<file path="config.mk">
export PLATFORM = asap7
export DESIGN_NAME = rgb2yuv_frame_arbiter_flat
export DESIGN_NICKNAME = d
export VERILOG_FILES = /design/src/rtl/rgb2yuv_frame_arbiter_if.sv /design/src/rtl/rgb2yuv_frame_arbiter.sv /design/src/flat_wrapper.sv
export SDC_FILE = /design/constraint.sdc
export NUM_CORES = 1
export LEC_CHECK = 0
export BUFFER_PORTS_ARGS = -buffer_cell BUFx2_ASAP7_75t_R
export CELL_PAD_IN_SITES_DETAIL_PLACEMENT = 1
export CELL_PAD_IN_SITES_GLOBAL_PLACEMENT = 1
export CORE_UTILIZATION = 38
export CORNER = TC
export DETAILED_ROUTE_END_ITERATION = 8
export GPL_TIMING_DRIVEN = 1
export PLACE_DENSITY = 0.81
export SYNTH_ARGS = -nofsm -noshare
export SYNTH_HDL_FRONTEND = slang
export SYNTH_SLANG_ARGS = --single-unit
</file>
<file path="constraint.sdc">
# times in ps, capacitances in fF
create_clock -name clk -period 520 [get_ports clk]
set_input_delay 0 -clock clk [delete_from_list [all_inputs] [get_ports clk]]
set_output_delay 0 -clock clk [all_outputs]
set_load 1 [all_outputs]
</file>
<file path="src/rtl/rgb2yuv_frame_arbiter_if.sv">
// ---------------------------------------------------------------------------
// rgb2yuv_frame_arbiter_if
//   One RGB pixel stream with a valid/ready beat handshake and frame markers.
//   master : stream source (drives beat fields, samples rdy)
//   slave  : stream sink   (samples beat fields, drives rdy)
//   Signals: dv (beat valid), rdy (beat accepted this cycle), sof/eof (first /
//   last pixel of frame), dtype (data type), r/g/b (pixel), meta (side data).
// ---------------------------------------------------------------------------
`ifndef DTYPE_WIDTH
`define DTYPE_WIDTH 8
`endif

interface rgb2yuv_frame_arbiter_if #(
  parameter int PIXEL_WIDTH = 8
);
  logic                    dv;
  logic                    rdy;
  logic                    sof;
  logic                    eof;
  logic [`DTYPE_WIDTH-1:0] dtype;
  logic [PIXEL_WIDTH-1:0]  r;
  logic [PIXEL_WIDTH-1:0]  g;
  logic [PIXEL_WIDTH-1:0]  b;
  logic [15:0]             meta;

  modport master (output dv, sof, eof, dtype, r, g, b, meta, input  rdy);
  modport slave  (input  dv, sof, eof, dtype, r, g, b, meta, output rdy);
endinterface

</file>
<file path="src/rtl/rgb2yuv_frame_arbiter.sv">
// ---------------------------------------------------------------------------
// rgb2yuv_frame_arbiter
//   Shares one rgb2yuv converter between two RGB pixel streams. Ownership is
//   granted per frame with round-robin between the streams, so converter
//   output frames never interleave. The CSC enable of the owner is frozen at
//   grant, and a frame whose owner stays idle for IDLE_TIMEOUT cycles is
//   aborted.
// Ports
//   clk, reset         clock, asynchronous active-high reset
//   csc_en[1:0]        bit k = converter enable for frames of stream k
//   s0, s1             pixel streams (slave side; rdy is combinational)
//   conv_*             registered beat towards rgb2yuv (1 cycle latency)
//   conv_enable        enable latched at frame grant
//   conv_owner         stream id aligned with conv_* beat
//   yuv_owner          conv_owner delayed one cycle (aligned with rgb2yuv out)
//   frame_abort        one-cycle pulse in the cycle a frame times out
//   frame_cnt0/1       completed frames per stream, 16-bit wrapping
// ---------------------------------------------------------------------------
`ifndef DTYPE_WIDTH
`define DTYPE_WIDTH 8
`endif

module rgb2yuv_frame_arbiter #(
  parameter int PIXEL_WIDTH  = 8,
  parameter int IDLE_TIMEOUT = 1024
) (
  input  logic                     clk,
  input  logic                     reset,
  input  logic [1:0]               csc_en,
  rgb2yuv_frame_arbiter_if.slave   s0,
  rgb2yuv_frame_arbiter_if.slave   s1,
  output logic                     conv_dv,
  output logic [`DTYPE_WIDTH-1:0]  conv_dtype,
  output logic [PIXEL_WIDTH-1:0]   conv_r,
  output logic [PIXEL_WIDTH-1:0]   conv_g,
  output logic [PIXEL_WIDTH-1:0]   conv_b,
  output logic [15:0]              conv_meta,
  output logic                     conv_enable,
  output logic                     conv_owner,
  output logic                     yuv_owner,
  output logic                     frame_abort,
  output logic [15:0]              frame_cnt0,
  output logic [15:0]              frame_cnt1
);

  localparam int CNT_W = (IDLE_TIMEOUT > 2) ? $clog2(IDLE_TIMEOUT) : 1;
  localparam logic [CNT_W-1:0] CNT_LAST = CNT_W'(IDLE_TIMEOUT - 1);

  typedef enum logic [1:0] {
    ST_IDLE = 2'd0,
    ST_OWN0 = 2'd1,
    ST_OWN1 = 2'd2
  } state_e;

  state_e                  state_q, state_d;
  logic                    last_owner_q, last_owner_d;
  logic                    enable_q, enable_d;
  logic [CNT_W-1:0]        cnt_q, cnt_d;

  logic                    conv_dv_q;
  logic [`DTYPE_WIDTH-1:0] conv_dtype_q;
  logic [PIXEL_WIDTH-1:0]  conv_r_q, conv_g_q, conv_b_q;
  logic [15:0]             conv_meta_q;
  logic                    conv_owner_q;
  logic                    yuv_owner_q;
  logic [15:0]             frame_cnt0_q, frame_cnt1_q;

  // Combinational decisions for the current cycle.
  logic                    rdy0, rdy1;
  logic                    fwd;        // accepted beat goes to the converter
  logic                    sel;        // stream whose beat is forwarded / owner
  logic                    abort;
  logic [1:0]              frame_done; // bit k: eof of stream k accepted
  logic                    req0, req1;
  logic                    own_dv, own_eof, win_eof;

  // NOTE: every signal written here gets a default first, so no path can
  // leave a value unassigned and infer a latch.
  always_comb begin
    state_d      = state_q;
    last_owner_d = last_owner_q;
    enable_d     = enable_q;
    cnt_d        = cnt_q;
    rdy0         = 1'b0;
    rdy1         = 1'b0;
    fwd          = 1'b0;
    sel          = 1'b0;
    abort        = 1'b0;
    frame_done   = 2'b00;
    req0         = s0.dv && s0.sof;
    req1         = s1.dv && s1.sof;
    own_dv       = 1'b0;
    own_eof      = 1'b0;
    win_eof      = 1'b0;

    // While reset is held nothing is accepted, so rdy stays low too.
    if (!reset) begin
      unique case (state_q)
        ST_IDLE: begin
          // Beats outside a frame are swallowed so a stream resyncs at sof.
          if (s0.dv && !s0.sof) rdy0 = 1'b1;
          if (s1.dv && !s1.sof) rdy1 = 1'b1;
          if (req0 || req1) begin
            // Contention goes to the stream that did not own the last frame.
            sel      = (req0 && req1) ? ~last_owner_q : req1;
            fwd      = 1'b1;
            enable_d = csc_en[sel];
            win_eof  = sel ? s1.eof : s0.eof;
            if (sel) rdy1 = 1'b1;
            else     rdy0 = 1'b1;
            if (win_eof) begin
              // Single-beat frame: ownership never leaves IDLE.
              last_owner_d    = sel;
              frame_done[sel] = 1'b1;
            end else begin
              state_d = sel ? ST_OWN1 : ST_OWN0;
            end
          end
        end
        ST_OWN0, ST_OWN1: begin
          sel     = (state_q == ST_OWN1);
          own_dv  = sel ? s1.dv  : s0.dv;
          own_eof = sel ? s1.eof : s0.eof;
          if (sel) rdy1 = 1'b1;
          else     rdy0 = 1'b1;
          if (own_dv) begin
            fwd   = 1'b1;
            cnt_d = '0;
            if (own_eof) begin
              state_d         = ST_IDLE;
              last_owner_d    = sel;
              frame_done[sel] = 1'b1;
            end
          end else if (cnt_q == CNT_LAST) begin
            // Owner stalled too long: drop the frame and rotate priority.
            state_d      = ST_IDLE;
            last_owner_d = sel;
            abort        = 1'b1;
            cnt_d        = '0;
          end else begin
            cnt_d = cnt_q + 1'b1;
          end
        end
        default: state_d = ST_IDLE;
      endcase
    end
  end

  // NOTE: sequential state uses non-blocking assignments so every register
  // samples the pre-edge values regardless of statement order.
  always_ff @(posedge clk or posedge reset) begin
    if (reset) begin
      state_q      <= ST_IDLE;
      last_owner_q <= 1'b1;
      enable_q     <= 1'b0;
      cnt_q        <= '0;
      conv_dv_q    <= 1'b0;
      conv_dtype_q <= '0;
      conv_r_q     <= '0;
      conv_g_q     <= '0;
      conv_b_q     <= '0;
      conv_meta_q  <= '0;
      conv_owner_q <= 1'b0;
      yuv_owner_q  <= 1'b0;
      frame_cnt0_q <= '0;
      frame_cnt1_q <= '0;
    end else begin
      state_q      <= state_d;
      last_owner_q <= last_owner_d;
      enable_q     <= enable_d;
      cnt_q        <= cnt_d;
      conv_dv_q    <= fwd;
      yuv_owner_q  <= conv_owner_q;
      if (fwd) begin
        conv_owner_q <= sel;
        conv_dtype_q <= sel ? s1.dtype : s0.dtype;
        conv_r_q     <= sel ? s1.r     : s0.r;
        conv_g_q     <= sel ? s1.g     : s0.g;
        conv_b_q     <= sel ? s1.b     : s0.b;
        conv_meta_q  <= sel ? s1.meta  : s0.meta;
      end
      if (frame_done[0]) frame_cnt0_q <= frame_cnt0_q + 16'd1;
      if (frame_done[1]) frame_cnt1_q <= frame_cnt1_q + 16'd1;
    end
  end

  assign s0.rdy      = rdy0;
  assign s1.rdy      = rdy1;
  assign conv_dv     = conv_dv_q;
  assign conv_dtype  = conv_dtype_q;
  assign conv_r      = conv_r_q;
  assign conv_g      = conv_g_q;
  assign conv_b      = conv_b_q;
  assign conv_meta   = conv_meta_q;
  assign conv_enable = enable_q;
  assign conv_owner  = conv_owner_q;
  assign yuv_owner   = yuv_owner_q;
  assign frame_abort = abort;
  assign frame_cnt0  = frame_cnt0_q;
  assign frame_cnt1  = frame_cnt1_q;

endmodule

</file>
<file path="src/flat_wrapper.sv">
// flat-port wrapper written by rule: the top's interface ports become plain ports
module rgb2yuv_frame_arbiter_flat 
#(
  parameter int PIXEL_WIDTH  = 8,
  parameter int IDLE_TIMEOUT = 1024
)
  (clk, reset, csc_en, conv_dv, conv_dtype, conv_r, conv_g, conv_b, conv_meta, conv_enable, conv_owner, yuv_owner, frame_abort, frame_cnt0, frame_cnt1, s0_dv, s0_sof, s0_eof, s0_dtype, s0_r, s0_g, s0_b, s0_meta, s0_rdy, s1_dv, s1_sof, s1_eof, s1_dtype, s1_r, s1_g, s1_b, s1_meta, s1_rdy);
  rgb2yuv_frame_arbiter_if #(.PIXEL_WIDTH(PIXEL_WIDTH)) s0_i ();
  rgb2yuv_frame_arbiter_if #(.PIXEL_WIDTH(PIXEL_WIDTH)) s1_i ();
  input  logic clk;
  input  logic reset;
  input  logic [1:0] csc_en;
  output logic conv_dv;
  output logic [`DTYPE_WIDTH-1:0] conv_dtype;
  output logic [PIXEL_WIDTH-1:0] conv_r;
  output logic [PIXEL_WIDTH-1:0] conv_g;
  output logic [PIXEL_WIDTH-1:0] conv_b;
  output logic [15:0] conv_meta;
  output logic conv_enable;
  output logic conv_owner;
  output logic yuv_owner;
  output logic frame_abort;
  output logic [15:0] frame_cnt0;
  output logic [15:0] frame_cnt1;
  input wire logic [$bits(s0_i.dv)-1:0] s0_dv;
  input wire logic [$bits(s0_i.sof)-1:0] s0_sof;
  input wire logic [$bits(s0_i.eof)-1:0] s0_eof;
  input wire logic [$bits(s0_i.dtype)-1:0] s0_dtype;
  input wire logic [$bits(s0_i.r)-1:0] s0_r;
  input wire logic [$bits(s0_i.g)-1:0] s0_g;
  input wire logic [$bits(s0_i.b)-1:0] s0_b;
  input wire logic [$bits(s0_i.meta)-1:0] s0_meta;
  output wire logic [$bits(s0_i.rdy)-1:0] s0_rdy;
  input wire logic [$bits(s1_i.dv)-1:0] s1_dv;
  input wire logic [$bits(s1_i.sof)-1:0] s1_sof;
  input wire logic [$bits(s1_i.eof)-1:0] s1_eof;
  input wire logic [$bits(s1_i.dtype)-1:0] s1_dtype;
  input wire logic [$bits(s1_i.r)-1:0] s1_r;
  input wire logic [$bits(s1_i.g)-1:0] s1_g;
  input wire logic [$bits(s1_i.b)-1:0] s1_b;
  input wire logic [$bits(s1_i.meta)-1:0] s1_meta;
  output wire logic [$bits(s1_i.rdy)-1:0] s1_rdy;
  assign s0_i.dv = s0_dv;
  assign s0_i.sof = s0_sof;
  assign s0_i.eof = s0_eof;
  assign s0_i.dtype = s0_dtype;
  assign s0_i.r = s0_r;
  assign s0_i.g = s0_g;
  assign s0_i.b = s0_b;
  assign s0_i.meta = s0_meta;
  assign s0_rdy = s0_i.rdy;
  assign s1_i.dv = s1_dv;
  assign s1_i.sof = s1_sof;
  assign s1_i.eof = s1_eof;
  assign s1_i.dtype = s1_dtype;
  assign s1_i.r = s1_r;
  assign s1_i.g = s1_g;
  assign s1_i.b = s1_b;
  assign s1_i.meta = s1_meta;
  assign s1_rdy = s1_i.rdy;
  rgb2yuv_frame_arbiter #(.PIXEL_WIDTH(PIXEL_WIDTH), .IDLE_TIMEOUT(IDLE_TIMEOUT)) u_core (.clk(clk), .reset(reset), .csc_en(csc_en), .s0(s0_i), .s1(s1_i), .conv_dv(conv_dv), .conv_dtype(conv_dtype), .conv_r(conv_r), .conv_g(conv_g), .conv_b(conv_b), .conv_meta(conv_meta), .conv_enable(conv_enable), .conv_owner(conv_owner), .yuv_owner(yuv_owner), .frame_abort(frame_abort), .frame_cnt0(frame_cnt0), .frame_cnt1(frame_cnt1));
endmodule
</file>
==> run metrics, run 1 <==
status=completed; Tot GR Track Use=10.5%; Post-DP HPWL=1490 microns; htree depth=3; Ys Warns=1; critical path type=reg -> reg; VDD IR max=0.00234 V; WL M2=846 microns; highest metal used=M5; routed len/inst=2.25 microns; first-pass GRT wire length=3780 microns; Power Density=8900 nW/um^2; fmax=2420 MHz; Synth area leaders=DFFASRHQNx1, AO221x1, OA21x2; clock latency at the later pin of the worst-skew pair=67 ps; post_cts resized=0; multi-input logic area=36.1 sq um; Crit. End Element=flop; Horiz. Die Dim=16.6 microns; Slew Limit Fails=0; CP Data Arrival Time=464 ps; Avg Cell Area, Syn=0.148 sq um; top-count cell post-synth=DFFASRHQNx1; number of port buffers=192; ys flop type=DFFASRHQNx1; Static Leak=84.8 nW; CTS tree=done; synth cell count leaders=DFFASRHQNx1, INVx1, OA21x2, OA211x2, AO221x1; Post-Route WL=2410 microns; Max FO, Critical Path=54; Cell Chain, Critical Path=XNOR2x1, OR2x2, AO21x1, BUFx3, AO221x1, BUFx2, OA21x2; largest net degree at the start of global routing=60; chip height=16.6 microns; Antenna Cells=0; fin crit share=79.6%; worst slew pin tran=253 ps; grt ovf=0; post-synthesis sequential area ratio=45.6%; Fin. Hold Viols=0; Startpoint Class=flop; Tightest Hold Check Type=in -> reg; clock slew at reported path FFs=29 ps; Layout Cells excl Fill=1075; final-layout fill cell count=1531; placed insts=903; register-to-register setup slack=106 ps; fraction of registers with async set/reset=100%; share of cells above drive strength 1=54.8%; Rel. slew slack=20.9%; buffers plus inverters on the worst setup path=2; post-layout minimum cycle time=414 ps; setup TNS=0 ps; Max Root-Sink Buffers=2; Crit path max-delay family=flip-flops; # Max-Cap Violations=0; num ports=193; total CTS buffers=9; Yosys top cell by area=DFFASRHQNx1; DR pass1 iterations=4; unrepaired setup endpoints after global routing=false; DRC=0; Yosys reg bits=97; CP max-delay cell=DFFASRHQNx1; area grow syn2layout=39.8%; Mapped Cells=546; vias per inst=6.86; number of antenna-violating nets in the routed design=0; Critical Path RT=570 ps; nets=1070; Register Area=36.8 sq um; Max Clock Skew=4.78 ps; Crit path largest cell delay=104 ps; routed vias=7371; Num Clock Sinks=97; RePlAce Congestion=0.552; Power, Total=1.00 mW; setup violators final=0; Distinct cells, synth=36; Core Area=208 sq um; Root Buffer Master=BUFx4; initial DRC count=237; die area=274 sq um; Netlist Area Pre-Place=80.6 sq um; M4 wire len=242 microns; vias in the first global route=7185; M3 wire len=1180 microns; row count=53; Starting Density=38.8%; Yosys top cell area share=45.6%
[worst reg2reg max path: stages (launching register included)]
cell	delay, ps
DFFASRHQNx1	104
XNOR2x1	46
OR2x2	44
AO21x1	32
BUFx3	60
AO221x1	70
BUFx2	19
OA21x2	21
[path summary, 6_finish.rpt]
check / from / endpoint / depth (start not counted)
worst max-delay path: u_core.state_q[1]$_DFFE_PP0P_ / u_core.conv_g[7]$_DFFE_PP0P_ / 7
worst min-delay path: s1_eof / u_core.frame_cnt1[1]$_DFFE_PP0P_ / 6
worst max register to register: u_core.state_q[1]$_DFFE_PP0P_ / u_core.conv_g[7]$_DFFE_PP0P_ / 7
worst min register to register: u_core.conv_owner$_DFFE_PP0P_ / u_core.conv_owner$_DFFE_PP0P_ / 1
max in group asynchronous: reset / u_core.conv_r[5]$_DFFE_PP0P_ / 5
min in group asynchronous: reset / u_core.frame_cnt0[0]$_DFFE_PP0P_ / 4
[per-stage QoR]
stage	utilization [%]	setup slack (ps)	hold slack, ps	area [sq um]
6_report	54.2	106	2.91	113
5_1_grt	54.2	95.6	1.10	113
4_1_cts	54.1	120	0.0927	113
3_5_place_dp	47.7	140	42.4	99.2
3_3_place_gp	47.7	146	42.8	99.2
2_1_floorplan	-	135	7.33	84.8
[where the power goes]
group / total (mW) / switching [mW] / internal [mW]
registers: 0.377 / 0.0536 / 0.324
logic: 0.487 / 0.231 / 0.256
clock network: 0.137 / 0.0803 / 0.0569
[registers in the layout, summed over array words and instances, names as in the netlist]
name                 flops
u_core.last_owner_q      1
u_core.cnt_q            10
u_core.yuv_owner         1
u_core.frame_cnt1       16
u_core.conv_meta        16
u_core.conv_enable       1
u_core.conv_r            8
u_core.frame_cnt0       16
u_core.conv_dtype        8
u_core.conv_dv           1
u_core.conv_owner        1
u_core.conv_b            8
u_core.state_q           2
u_core.conv_g            8
[cells by family (layout without fill, tap and decap cells)]
| group | Yosys count | after routing | share of synthesized area, % |
|---|---|---|---|
| AO/OA/AOI/OAI | 188 | 188 | 28.0 |
| XOR/XNOR | 28 | 28 | 5.66 |
| adder cells (fa/ha/maj) | 1 | 1 | 0.163 |
| buffers and inverters | 141 | 468 | 9.55 |
| flip-flops | 97 | 97 | 45.6 |
| other | 1 | 97 | 0.0543 |
| AND/OR/NAND/NOR | 90 | 90 | 10.9 |
[layer usage]
| layer | track usage [%] | up-vias |
|---|---|---|
| M5 | 4.66 | 0 |
| M2 | 23.1 | 3964 |
| M1 | - | 2668 |
| M4 | 2.14 | 143 |
| M6 | 0 | 0 |
| M3 | 21.6 | 596 |
| M7 | 0 | - |
[placed cells by master (no fill, tap or decap), types with 7 or more instances in the layout]
master	n
TIEHIx1	97
OA21x2	58
DFFASRHQNx1	97
OR5x1	8
AO21x1	8
BUFx3	7
NOR2x1	8
XNOR2x2	21
AND2x2	14
OR3x1	15
OAI21x1	15
INVx1	93
BUFx2	348
AO221x1	48
BUFx4	9
OR4x1	15
OA211x2	49
[timing repair]
item,4_1_cts,5_1_grt
setup buffers,0,0
setup endpoints to repair,0,0
endpoints found under the hold margin,92,1
hold buffers,155,1
[layout make-up]
cell class	instances	share of cell area [%]
Clock inverter	4	0.531
Tie cell	97	3.77
Tap cell	106	2.74
Timing Repair Buffer	356	23.2
Clock buffer	12	1.31
Sequential cell	97	32.7
Inverter	96	3.78
Multi-Input combinational cell	307	32.0
No activity file was read; power rests on OpenSTA's default activity.
==> run 2, diff against run 1 <==
Settings changed: CORE_UTILIZATION 38 to 42, PLACE_DENSITY 0.81 to 0.85.
Clock period 520 ps to 390 ps, I/O delays scaled along.
==> run 2 against run 1 <==
Combinational power is 38% higher. Count of clock-buffer cells in the layout is 3 lower. Final area is 0.58% higher. Global-route usage is 1.8 points higher. Fmax is 8.1% higher. Register-to-register slack worse by 99 ps. Flip-flop and latch count stayed put. Final cell count stayed put. Total power is 35% higher. Core utilization is 5.3 points higher. Critical path depth stayed put. Largest power group unchanged.
==> run metrics, run 2 (synthesis results as in run 1) <==
Internal=0.834 mW (was 0.637 mW); fin crit share=98.2% (was 79.6%); clock latency at the later pin of the worst-skew pair=69 ps (was 67 ps); final-layout fill cell count=1457 (was 1531); initial DRC count=281 (was 237); DRC=0 (unchanged); CP Data Arrival Time=434 ps (was 464 ps); Sw Share=38.1% (was 36.4%); Horiz. Die Dim=15.9 microns (was 16.6 microns); Num Clock Sinks=97 (unchanged); num ports=193 (unchanged); CTS tree=done (unchanged); vias per inst=7.12 (was 6.86); Slew Limit Fails=0 (unchanged); WHS Path Cells=5 (was 6); fmax=2610 MHz (was 2420 MHz); setup TNS=0 ps (unchanged); nets=1074 (was 1070); Tot GR Track Use=12.3% (was 10.5%); Starting Density=42.3% (was 38.8%); clock slew at reported path FFs=32 ps (was 29 ps); grt ovf=0 (unchanged); M4 wire len=279 microns (was 242 microns); number of antenna-violating nets in the routed design=0 (unchanged); Tightest Hold Check Type=in -> reg (unchanged); area grow syn2layout=40.6% (was 39.8%); Critical Path RT=441 ps (was 570 ps); r2r endpoint=u_core.conv_r[0]$_DFFE_PP0P_ (was u_core.conv_g[7]$_DFFE_PP0P_); most common cell after layout, fill and taps aside=BUFx2 (unchanged); Post-Route WL=2580 microns (was 2410 microns); Rel. slew slack=2.21% (was 20.9%); Layout Cells excl Fill=1075 (unchanged); Max FO, Critical Path=54 (unchanged); Antenna Cells=0 (unchanged); post-layout minimum cycle time=383 ps (was 414 ps); setup violators final=0 (unchanged); first-pass GRT wire length=3920 microns (was 3780 microns); critical path type=reg -> reg (unchanged); chip height=15.9 microns (was 16.6 microns); WL M2=769 microns (was 846 microns); die area=251 sq um (was 274 sq um); multi-input logic area=36.1 sq um (unchanged); routed vias=7658 (was 7371); # Max-Cap Violations=0 (unchanged); row count=51 (was 53); clock power share=12.7% (was 13.7%); Net Switching=0.514 mW (was 0.365 mW); Core Area=190 sq um (was 208 sq um); share of cells above drive strength 1=55.0% (was 54.8%); Register Area=36.8 sq um (unchanged); routed len/inst=2.40 microns (was 2.25 microns); commonest non-fill, non-tap cells in the layout=BUFx2, DFFASRHQNx1, TIEHIx1 (unchanged); Max Root-Sink Buffers=2 (unchanged); number of port buffers=192 (unchanged); Crit. End Element=flop (unchanged); status=completed (unchanged); largest net degree at the start of global routing=83 (was 60); M3 wire len=1380 microns (was 1180 microns); hold-critical path endpoint=u_core.conv_enable$_DFFE_PP0P_ (was u_core.frame_cnt1[1]$_DFFE_PP0P_); RePlAce Congestion=0.573 (was 0.552); Fin. Hold Viols=0 (unchanged); unrepaired setup endpoints after global routing=false (unchanged); Power Density=11900 nW/um^2 (was 8900 nW/um^2); Hold Startpoint=csc_en[1] (was s1_eof); placed insts=904 (was 903); Post-DP HPWL=1570 microns (was 1490 microns); VDD IR max=0.00348 V (was 0.00234 V); Final Hold Slack=1.73 ps (was 2.91 ps); Root Buffer Master=BUFx4 (unchanged); htree depth=3 (unchanged); r2r startpoint=u_core.state_q[0]$_DFFE_PP0P_ (was u_core.state_q[1]$_DFFE_PP0P_); reg2reg path depth=7 (unchanged); worst slew pin tran=313 ps (was 253 ps); Gate power share=49.9% (was 48.6%); vias in the first global route=7420 (was 7185); Startpoint Class=flop (unchanged); Max Clock Skew=5.71 ps (was 4.78 ps); Static Leak=85.6 nW (was 84.8 nW); total CTS buffers=9 (unchanged); DR pass1 iterations=4 (unchanged); register-to-register setup slack=7 ps (was 106 ps); Sequential Power Share=37.4% (was 37.7%)
run 2: changes by cell type in the layout (fill, tap and decap cells not counted):
cell | before | now
BUFx8 | 2 | 0
BUFx10 | 1 | 0
CKINVDCx6p67 | 0 | 2
INVx4 | 0 | 1
BUFx2 | 348 | 344
BUFx3 | 7 | 12
BUFx6f | 1 | 3
BUFx4 | 9 | 10
run 2: power groups by stage:
stage | Clock, mW | Sequential [mW] | Combinational (mW)
global route | 0.180 | 0.510 | 0.700
finish | 0.171 | 0.504 | 0.673
floorplan | 0 | 0.497 | 0.437
global placement | 0 | 0.506 | 0.595
detailed placement | 0 | 0.510 | 0.606
CTS | 0.171 | 0.501 | 0.656
run 2: how the worst max path moves through the flow:
| stage | startpoint | slack [ps] | end |
|---|---|---|---|
| finish | u_core.state_q[0]$_DFFE_PP0P_ | 7 | u_core.conv_r[0]$_DFFE_PP0P_ |
| global route | u_core.state_q[0]$_DFFE_PP0P_ | 0.8 | u_core.conv_r[0]$_DFFE_PP0P_ |
| CTS | u_core.state_q[0]$_DFFE_PP0P_ | 16 | u_core.conv_r[3]$_DFFE_PP0P_ |
| detailed placement | u_core.state_q[0]$_DFFE_PP0P_ | 37 | u_core.conv_b[1]$_DFFE_PP0P_ |
| global placement | u_core.state_q[0]$_DFFE_PP0P_ | 47 | u_core.conv_meta[2]$_DFFE_PP0P_ |
| floorplan | reset | 5 | u_core.frame_cnt0[4]$_DFFE_PP0P_ |
run 2: critical path: stages, from the launching register on:
cell         delay, ps
DFFASRHQNx1         90
XNOR2x1             37
OR2x2               43
AO21x1              31
BUFx4               64
AO221x1             45
BUFx2               21
OA21x2              21
run 2: through the flow:
step | total power, mW | util (%) | cell area, sq um | worst slack, ps
after CTS | 1.33 | 59.4 | 113 | 16.0
after detailed placement | 1.12 | 52.3 | 99.6 | 36.6
after floorplan | 0.934 | - | 84.8 | 4.83
final | 1.35 | 59.5 | 113 | 7.14
after global placement | 1.10 | 52.3 | 99.6 | 47.2
after global routing | 1.39 | 59.5 | 113 | 0.783
run 2: area by class of cell:
type / count / share of cell area, %
multi-input combinational: 307 / 31.8
sequential: 97 / 32.5
inverter: 96 / 3.76
timing repair buffer: 360 / 23.5
tap: 102 / 2.63
tie: 97 / 3.75
clock buffer: 9 / 0.811
clock inverter: 7 / 1.22
run 2: repair_timing:
action,4_1_cts,5_1_grt
hold buffers,152,0
setup endpoints to repair,0,35
resized for setup,0,1
hold endpoints to repair,70,0
setup buffers,0,3
run 2: layer usage:
layer	global-route usage, %	up-vias
M1	-	2677
M2	25.1	4110
M3	27.8	699
M4	2.75	170
M5	4.05	2
M6	0	0
M7	0	-
==> run 3, diff against run 2 <==
Settings changed: SETUP_SLACK_MARGIN set to 50.0.
==> run 3 against run 2 <==
Core utilization increased by 1.4 points. Total power increased by 1.2%. Clock skew decreased by 0.89 ps. Wire length increased by 12%. Sequential share of layout area decreased by 0.74 points. Fmax increased by 15%. Clock power increased by 8%. Largest cell class unchanged.
==> run metrics, run 3 (synthesis results as in run 1) <==
Crit path largest cell delay=87 ps (was 90 ps); CP max-delay cell=DFFASRHQNx1 (unchanged); share of cells above drive strength 1=56.7% (was 55.0%); total CTS buffers=9 (unchanged); critical path type=reg -> reg (unchanged); initial DRC count=353 (was 281); Tightest Hold Check Type=in -> async (was in -> reg); Tot GR Track Use=13.8% (was 12.3%); M4 wire len=324 microns (was 279 microns); worst slew pin tran=196 ps (was 313 ps); routed len/inst=2.60 microns (was 2.40 microns); Slew Limit Fails=0 (unchanged); M3 wire len=1500 microns (was 1380 microns); Static Leak=87.5 nW (was 85.6 nW); buffers plus inverters on the worst setup path=1 (was 2); CP Data Arrival Time=385 ps (was 434 ps); Starting Density=42.3% (unchanged); Power Density=11800 nW/um^2 (was 11900 nW/um^2); clock latency at the later pin of the worst-skew pair=69 ps (about the same); number of antenna-violating nets in the routed design=0 (unchanged); unrepaired setup endpoints after global routing=true (was false); clock slew at reported path FFs=32 ps (about the same); num ports=193 (unchanged); first-pass GRT wire length=4280 microns (was 3920 microns); largest net degree at the start of global routing=62 (was 83); Fin. Hold Viols=0 (unchanged); Startpoint Class=flop (unchanged); DR pass1 iterations=4 (unchanged); Crit. End Element=flop (unchanged); post-layout minimum cycle time=334 ps (was 383 ps); setup violators final=0 (unchanged); DRC=0 (unchanged); grt ovf=0 (unchanged); routed vias=8020 (was 7658); Critical Path RT=441 ps (about the same); vias per inst=7.21 (was 7.12); Cell Chain, Critical Path=XNOR2x1, OR2x2, AO21x1, NAND2x2, BUFx8, OA21x2 (was XNOR2x1, OR2x2, AO21x1, BUFx4, AO221x1, BUFx2, OA21x2); final instance area=116 sq um (was 113 sq um); Max Clock Skew=4.82 ps (was 5.71 ps); chip height=15.9 microns (unchanged); status=completed (unchanged); Power, Total=1.36 mW (was 1.35 mW); final-layout fill cell count=1492 (was 1457); area grow syn2layout=43.9% (was 40.6%); Final Util=60.9% (was 59.5%); # Max-Cap Violations=0 (unchanged); placed cell area=99.6 sq um (about the same); WL M2=840 microns (was 769 microns); register-to-register setup slack=56 ps (was 7 ps); htree depth=3 (unchanged); Horiz. Die Dim=15.9 microns (unchanged); row count=51 (unchanged); Max Root-Sink Buffers=2 (unchanged); Root Buffer Master=BUFx4 (unchanged); RePlAce Congestion=0.567 (was 0.573); Antenna Cells=0 (unchanged); nets=1111 (was 1074); Max FO, Critical Path=50 (was 54); Crit path max-delay family=flip-flops (was compound AO/OA/AOI/OAI gates); Final Hold Slack=0.457 ps (was 1.73 ps); die area=251 sq um (unchanged); Num Clock Sinks=97 (unchanged); most common cell after layout, fill and taps aside=BUFx2 (unchanged); fin crit share=85.7% (was 98.2%); Post-Route WL=2890 microns (was 2580 microns); Rel. slew slack=38.6% (was 2.21%); Post-DP HPWL=1610 microns (was 1570 microns); Core Area=190 sq um (unchanged); VDD IR max=0.00308 V (was 0.00348 V); commonest non-fill, non-tap cells in the layout=BUFx2, DFFASRHQNx1, TIEHIx1 (unchanged); vias in the first global route=7758 (was 7420); CTS tree=done (unchanged); number of port buffers=192 (unchanged); setup TNS=0 ps (unchanged); fmax=2990 MHz (was 2610 MHz)
## run 3: changes by cell type in the layout (fill, tap and decap cells not counted), moves of 2 or more
cell	delta
BUFx2	+31
BUFx3	+5
BUFx8	+2
INVx6	+2
## run 3: final timing paths
path                                               start                                to  depth (start not counted)
setup / recovery           u_core.state_q[0]$_DFFE_PP0P_      u_core.conv_r[5]$_DFFE_PP0P_                          6
hold / removal                                     reset       u_core.cnt_q[4]$_DFFE_PP0P_                          4
setup reg to reg           u_core.state_q[0]$_DFFE_PP0P_      u_core.conv_r[5]$_DFFE_PP0P_                          6
hold reg to reg            u_core.conv_owner$_DFFE_PP0P_     u_core.conv_owner$_DFFE_PP0P_                          1
max in group asynchronous                          reset   u_core.last_owner_q$_DFFE_PP1P_                          4
min in group clk                                  s1_eof  u_core.frame_cnt1[1]$_DFFE_PP0P_                          6
## run 3: metrics by stage
step	worst slack, ps	instances
floorplan	59.4	642
global placement	41.7	905
detailed placement	34.9	905
CTS	51.3	1103
global route	48.0	1112
finish	55.8	1112
## run 3: repair_timing
action,in CTS,in global routing
pin swaps,1,1
setup buffers,2,5
hold buffers,179,4
hold endpoints to repair,91,4
gates resized for setup,1,8
gates cloned,1,0
setup endpoints to repair,57,52
## run 3: worst min-delay path, stage by stage
cell and delay, ps:
BUFx2 15, BUFx2 26, INVx3 12, BUFx3 51
## run 3: cell type report
cell class,instances,area (sq um),area share [%]
clock buffers,11,1.30,1.12
repair buffers,396,29.4,25.4
clock inverters,5,0.773,0.667
multi-input cells,308,36.2,31.2
tie cells,97,4.24,3.66
well taps,102,2.97,2.57
flip-flops and latches,97,36.8,31.7
inverters,96,4.26,3.67
## run 3: power breakdown
| part | internal [mW] | switching (mW) |
|---|---|---|
| combinational | 0.346 | 0.330 |
| sequential | 0.431 | 0.0733 |
| clock | 0.0702 | 0.114 |
| total | 0.847 | 0.517 |
## run 3: metal layers
layer | track usage [%] | up-vias | share of wire (%)
M1 | - | 2751 | -
M5 | 6.20 | 2 | 7.5
M7 | 0.160 | - | 0.10
M4 | 2.99 | 204 | 11
M2 | 26.7 | 4265 | 29
M6 | 0.0255 | 2 | 0
M3 | 30.9 | 796 | 52
